**src/rtl/rat_intr_ctrl.sv**
```systemverilog
// Interrupt controller: edge-detected requests, mask/pending/cause IO registers,
// and a single-level IDLE -> ASSERT -> SERVICE handshake with the control unit.
module rat_intr_ctrl #(
   parameter int          NUM_SRC    = 4,
   parameter logic [7:0]  MASK_PORT  = 8'hF0,
   parameter logic [7:0]  CAUSE_PORT = 8'hF1,
   parameter logic [7:0]  PEND_PORT  = 8'hF2
) (
   input  logic               clk,
   input  logic               reset_n,
   input  logic [NUM_SRC-1:0] irq_src,
   input  logic               int_en,
   input  logic               int_ack,
   input  logic               reti,
   input  logic [7:0]         port_id,
   input  logic [7:0]         out_port,
   input  logic               io_strb,
   output logic [7:0]         rd_data,
   output logic               interrupt
);

   typedef enum logic [1:0] {
      S_IDLE    = 2'd0,
      S_ASSERT  = 2'd1,
      S_SERVICE = 2'd2
   } state_t;

   state_t             state;
   state_t             state_nx;
   logic [NUM_SRC-1:0] irq_prev;
   logic [NUM_SRC-1:0] pending;
   logic [NUM_SRC-1:0] mask;
   logic [NUM_SRC-1:0] active;
   logic [NUM_SRC-1:0] edge_det;
   logic [NUM_SRC-1:0] w1c;
   logic [NUM_SRC-1:0] ack_clr;
   logic [NUM_SRC-1:0] pend_nx;
   logic [2:0]         cause;
   logic [2:0]         low_idx;
   logic               primed;
   logic               take_ack;
   logic [7:0]         mask_ext;
   logic [7:0]         pend_ext;
   logic               unused_out_port;

   function automatic logic [2:0] lowest_set(input logic [NUM_SRC-1:0] v);
      logic [2:0] idx;
      idx = '0;
      for (int i = NUM_SRC - 1; i >= 0; i--) begin
         if (v[i]) idx = 3'(i);
      end
      return idx;
   endfunction

   // primed stays 0 for the first edge after reset so a line already held
   // high is captured into irq_prev without being seen as a rising edge.
   assign edge_det = irq_src & ~irq_prev & {NUM_SRC{primed}};
   assign active   = pending & mask;
   assign low_idx  = lowest_set(active);
   assign take_ack = (state == S_ASSERT) && int_ack;
   assign w1c      = (io_strb && (port_id == PEND_PORT)) ? out_port[NUM_SRC-1:0] : '0;

   always_comb begin
      ack_clr = '0;
      for (int i = 0; i < NUM_SRC; i++) begin
         ack_clr[i] = take_ack && active[i] && (low_idx == 3'(i));
      end
   end

   // A new edge wins over any clear of the same bit in the same cycle.
   assign pend_nx = (pending & ~w1c & ~ack_clr) | edge_det;

   always_comb begin
      state_nx = state;
      case (state)
         S_IDLE: begin
            if ((|active) && int_en) state_nx = S_ASSERT;
         end
         S_ASSERT: begin
            if (int_ack)                     state_nx = S_SERVICE;
            else if (!int_en || !(|active))  state_nx = S_IDLE;
         end
         S_SERVICE: begin
            if (reti) state_nx = S_IDLE;
         end
         default: state_nx = S_IDLE;
      endcase
   end

   always_ff @(posedge clk or negedge reset_n) begin
      if (!reset_n) begin
         state     <= S_IDLE;
         interrupt <= 1'b0;
      end else begin
         state     <= state_nx;
         interrupt <= (state_nx == S_ASSERT);
      end
   end

   always_ff @(posedge clk or negedge reset_n) begin
      if (!reset_n) begin
         irq_prev <= '0;
         primed   <= 1'b0;
         pending  <= '0;
         mask     <= '0;
         cause    <= '0;
      end else begin
         irq_prev <= irq_src;
         primed   <= 1'b1;
         pending  <= pend_nx;
         if (io_strb && (port_id == MASK_PORT)) mask <= out_port[NUM_SRC-1:0];
         if (take_ack && (|active)) cause <= low_idx;
      end
   end

   always_comb begin
      mask_ext                = '0;
      pend_ext                = '0;
      mask_ext[NUM_SRC-1:0]   = mask;
      pend_ext[NUM_SRC-1:0]   = pending;
   end

   always_comb begin
      rd_data = '0;
      if (port_id == MASK_PORT)       rd_data = mask_ext;
      else if (port_id == CAUSE_PORT) rd_data = {5'b0, cause};
      else if (port_id == PEND_PORT)  rd_data = pend_ext;
   end

   assign unused_out_port = ^out_port;

endmodule

```
**config.mk**
```make
export PLATFORM = ihp-sg13g2
export DESIGN_NAME = rat_intr_ctrl
export DESIGN_NICKNAME = d
export VERILOG_FILES = /design/src/rtl/rat_intr_ctrl.sv
export SDC_FILE = /design/constraint.sdc
export NUM_CORES = 1
export LEC_CHECK = 0
export BUFFER_PORTS_ARGS = -buffer_cell sg13g2_buf_2
export CAP_MARGIN = 0
export CORE_AREA = 20 20 83 86
export CTS_BUF_LIST = sg13g2_buf_16
export CTS_CLUSTER_DIAMETER = 60
export DETAILED_ROUTE_END_ITERATION = 10
export DIE_AREA = 0 0 103 106
export PLACE_DENSITY = 0.78
export SETUP_SLACK_MARGIN = 0.4
export SLEW_MARGIN = 20
export SYNTH_ARGS = -nofsm -noshare
export SYNTH_HDL_FRONTEND = slang
export SYNTH_SLANG_ARGS = --single-unit
export TNS_END_PERCENT = 30
```
**constraint.sdc**
```tcl
create_clock -name clk -period 1.4 [get_ports clk]
set_input_delay 0.28 -clock clk [delete_from_list [all_inputs] [get_ports clk]]
set_output_delay 0.28 -clock clk [all_outputs]
set_load 0.01 [all_outputs]
```
# Word-level counts from Yosys, hierarchy flattened
# Cells that the tools add are included.
# op_classes
n_reduce_logical	19
n_bitwise	9
eq_ne	9
muxes	13
# op_table
cell	n
$eq 8x8->1 const B	3
$and 4x4->4	5
$mux 4	4
$mux 2	7
$logic_and 1x1->1	13
$not 4->4	3
$eq 3x2->1 const B	2
$pmux 2 s3	1
$eq 2x1->1 const B	2
$or 4x4->4	1
$reduce_or 4->1	1
$eq 3x1->1 const B	1
$logic_not 3->1	1
$mux 3	1
$eq 2x2->1 const B	1
$logic_not 1->1	2
$logic_not 2->1	1
$logic_or 1x1->1	1
# word_totals
input_bits	26
regBits	19
wordCells	57
out_inout_bits	9

# Depth between registers and ports, before layout
# depth
word_depth	10
ltp_mapped	5
ltp_nobuf	4

# Least setup slack after synthesis
# No wires, ideal clock.
# synth_path
path_kind	input to register
start	in port_id[4]
end	reg mask[2]
setup_ns	0.122
n_path_buf	0
path_slack_ns	0.327
t_arrival_ns	0.951
t_required_ns	1.278
cell_stages	4
path_cell_list	nand4_1 > or3_2 > nor3_2 > mux2_1
# synth_between
elab_chain_len	2
# synth_rtl
item	line	text
from (decl)	15	input logic [7:0] port_id,
$eq 8x8->1	111	if (io_strb && (port_id == MASK_PORT)) mask <= out_port[NUM_SRC-1:0];
$logic_and 1x1->1	111	
to (signal assigned)	111	
to (decl)	32	logic [NUM_SRC-1:0] mask;
# Every way passes these cells.
# A chain may end at the register's enable or synchronous reset.

# Final worst setup path
# layout_path
start	in port_id[5]
end	out rd_data[1]
# layout_between
elab_chain_len	4
elab_cells_between_ends	6
classes_between	eq/ne (3); mux (3)
# layout_rtl
item	line	text
$eq 8x8->1	127	else if (port_id == PEND_PORT) rd_data = pend_ext;
$mux 4	127	
$mux 4	126	else if (port_id == CAUSE_PORT) rd_data = {5'b0, cause};
$mux 4 *	125	if (port_id == MASK_PORT) rd_data = mask_ext;
to (decl)	18	output logic [7:0] rd_data,
# Every way passes the cells marked *; elsewhere a longest branch is shown, timed or not.

==> run_results.csv <==
group,metric,value,unit
sta,drv_fanout,0,
layout,fillers,214,
clocking,numCtsBuffers,5,
sta,finalCriticalPeriod,1112,ps
global_route,grt_pass1_wl,4766,um
routing,vias,711,
sta,fmax,0.8995,GHz
synth,synth.avg_cell_area,17.35,um2
sta,slew_viol_final,0,
layout,antenna_cells,0,
placement,port_buffers,26,
routing,drtIter0Drc,34,
worst_hold_path,min_path_type,"input port to register",
critical_path,crit_type,"input port to output port",
die,fp.coreArea,3774,um2
routing,wirelength,3150,um
critical_path,startpoint_type,"input port",
power,p_per_area,685.1,nW/um2
critical_path,required,1120,ps
synth,netlist_instances,89,
routing,via_per_inst,5.643,
placement,gp_congestion,0.5137,
synth,synth-seq-cells,17,
routing,wl_metal3,1462,um
die,io_pins,35,
clocking,cts_root_buf,"buf_16",
sta,rsz0062_at_grt,"true",
sta,fin_crit_sh,0.7941,
routing,drc,0,
layout,areaGrowthSynthToFinish,37.72,%
sta,fin_setup_tns,0,ps
routing,firstDrtPassIters,5,
sta,clock_skew,0.6798,ps
critical_path,cp.arrival,830,ps
synth,ys_warn_count,1,
critical_path,path_max_fanout,2,
clocking,htree_levels,2,
routing,metal2Wirelength,1653,um
die,start_util,0.4091,
global_route,grt_pass1_vias,728,
global_route,grt_overflow,0,
sta,slew_headroom,0.8975,
sta,hold_viol,0,
synth,synth_cell_types,25,
job,maxCapViolations,0,
clocking,path_clk_slew,20,ps
routing,route.metal4.wl,34,um
clocking,cts_tree,"built",
clocking,clockBufferDepth,2,
placement,dp_slack,165.7,ps
clocking,cts.sinks,17,
global_route,grt_usage,0.04287,
power,leakage,117.8,nW
synth,ys_seq_area_frac,0.5394,
layout,mostFrequentLayoutCell,"buf_2",
global_route,antenna_found_initial,0,
sta,finalSetupViolCount,0,
layout,drive_above_1_share,0.3095,
clocking,clock_latency,130,ps
outcome,status,"complete, no violations",
die,fp.dieH,106,um
sta,setup_ws,288.3,ps
layout,layout.nets,151,
routing,antenna_left,0,
die,die_width,103,um
placement,hpwl,2465,um
die,rows,16,
routing,wl_per_cell,25.00,um
global_route,grt_max_degree,9,
power,peakVddDrop,4.304,mV
sta,max_slew.worst_pin.slew,257.0,ps
die,tap_cells,0,
layout,most-common-layout-cells,"buf_2, dfrbpq_1, inv_1",
die,die_area,10920,um2
synth,synth_area,1544,um2
critical_path,end_kind,"output port",
clocking,hold_buffers,0,
==> worst max-delay path, cell delays in order <==
cell	delay (ps)
buf_8	50
nand4_1	130
buf_1	100
or2_2	140
nor2_2	50
buf_2	90
==> report_power, final <==
group,internal (mW),switching (mW)
clock,0.525,0.164
sequential,0.667,0.0115
combinational,0.0480,0.0413
total,1.24,0.217
==> per-stage QoR <==
step,hold slack [ps],power (mW),utilization,instance area (um2),std cells
floorplan,244.6,0.7209,-,1566,92
global placement,250.4,0.7558,0.4736,1787,116
detailed placement,256.2,0.7601,0.4736,1787,116
CTS,237.8,1.467,0.5591,2110,126
global route,238.9,1.502,0.5635,2126,126
finish,245.0,1.457,0.5635,2126,126
==> cell families after synthesis <==
family / share of synthesized area
other cells: 0.009402
buf+inv: 0.04818
compound gates: 0.1327
simple gates: 0.1998
flops: 0.5394
mux: 0.07051
==> synthesized netlist by cell type, drive strengths merged <==
master	number	area, um2
a21oi	3	27.22
nand3	2	18.14
nor3	1	16.33
nand4	2	21.77
nor2	6	43.55
tielo	1	7.258
buf	5	36.29
a22oi	5	54.24
and2	2	18.14
a21o	1	12.70
dfrbpq	17	832.8
nand2b	4	36.29
nor4	1	10.89
nand3b	4	50.80
tiehi	1	7.258
a221oi	2	29.03
or2	2	19.96
and3	1	12.70
or3	1	14.52
nand2	5	36.29
nor2b	1	9.072
mux2	6	108.9
o21ai	9	81.65
inv	7	38.10
==> what timing repair did <==
action                     CTS  global route
setup endpoints to repair    8            12
pin swaps                    7             2
resized for setup            7             2
setup buffers                2             0
==> sequential cells by signal, summed over array words and instances (netlist names) <==
| name | count |
|---|---|
| cause | 2 |
| primed | 1 |
| mask | 4 |
| pending | 4 |
| irq_prev | 4 |
| state | 2 |
==> final timing paths <==
kind                              from     endpoint  slack [ps]  cells past startpoint
hold reg to reg            irq_prev[0]   pending[0]         260                      1
max in group asynchronous      reset_n      mask[2]         780                      2
setup / recovery            port_id[5]   rd_data[1]         290                      6
hold / removal              irq_src[0]  irq_prev[0]         250                      1
min in group asynchronous      reset_n   pending[0]         340                      1
setup reg to reg              state[0]   pending[3]         460                      4
==> final cells by class <==
class	instances	area [um2]	share of cell area
Sequential cell	17	832.8	0.3916
Clock inverter	3	16.33	0.007679
Multi-Input combinational cell	58	636.9	0.2995
Inverter	7	38.10	0.01792
Clock buffer	5	226.8	0.1067
Timing Repair Buffer	31	339.3	0.1596
Tie cell	5	36.29	0.01706
==> metal layers <==
metal | vias up | global-route usage | share of wire
Metal5 | - | 0 | 0
Metal4 | 0 | 0 | 0.011
Metal3 | 8 | 0.07011 | 0.46
Metal2 | 315 | 0.1067 | 0.52
Metal1 | 388 | - | -
(Power assumes the default switching activity.)
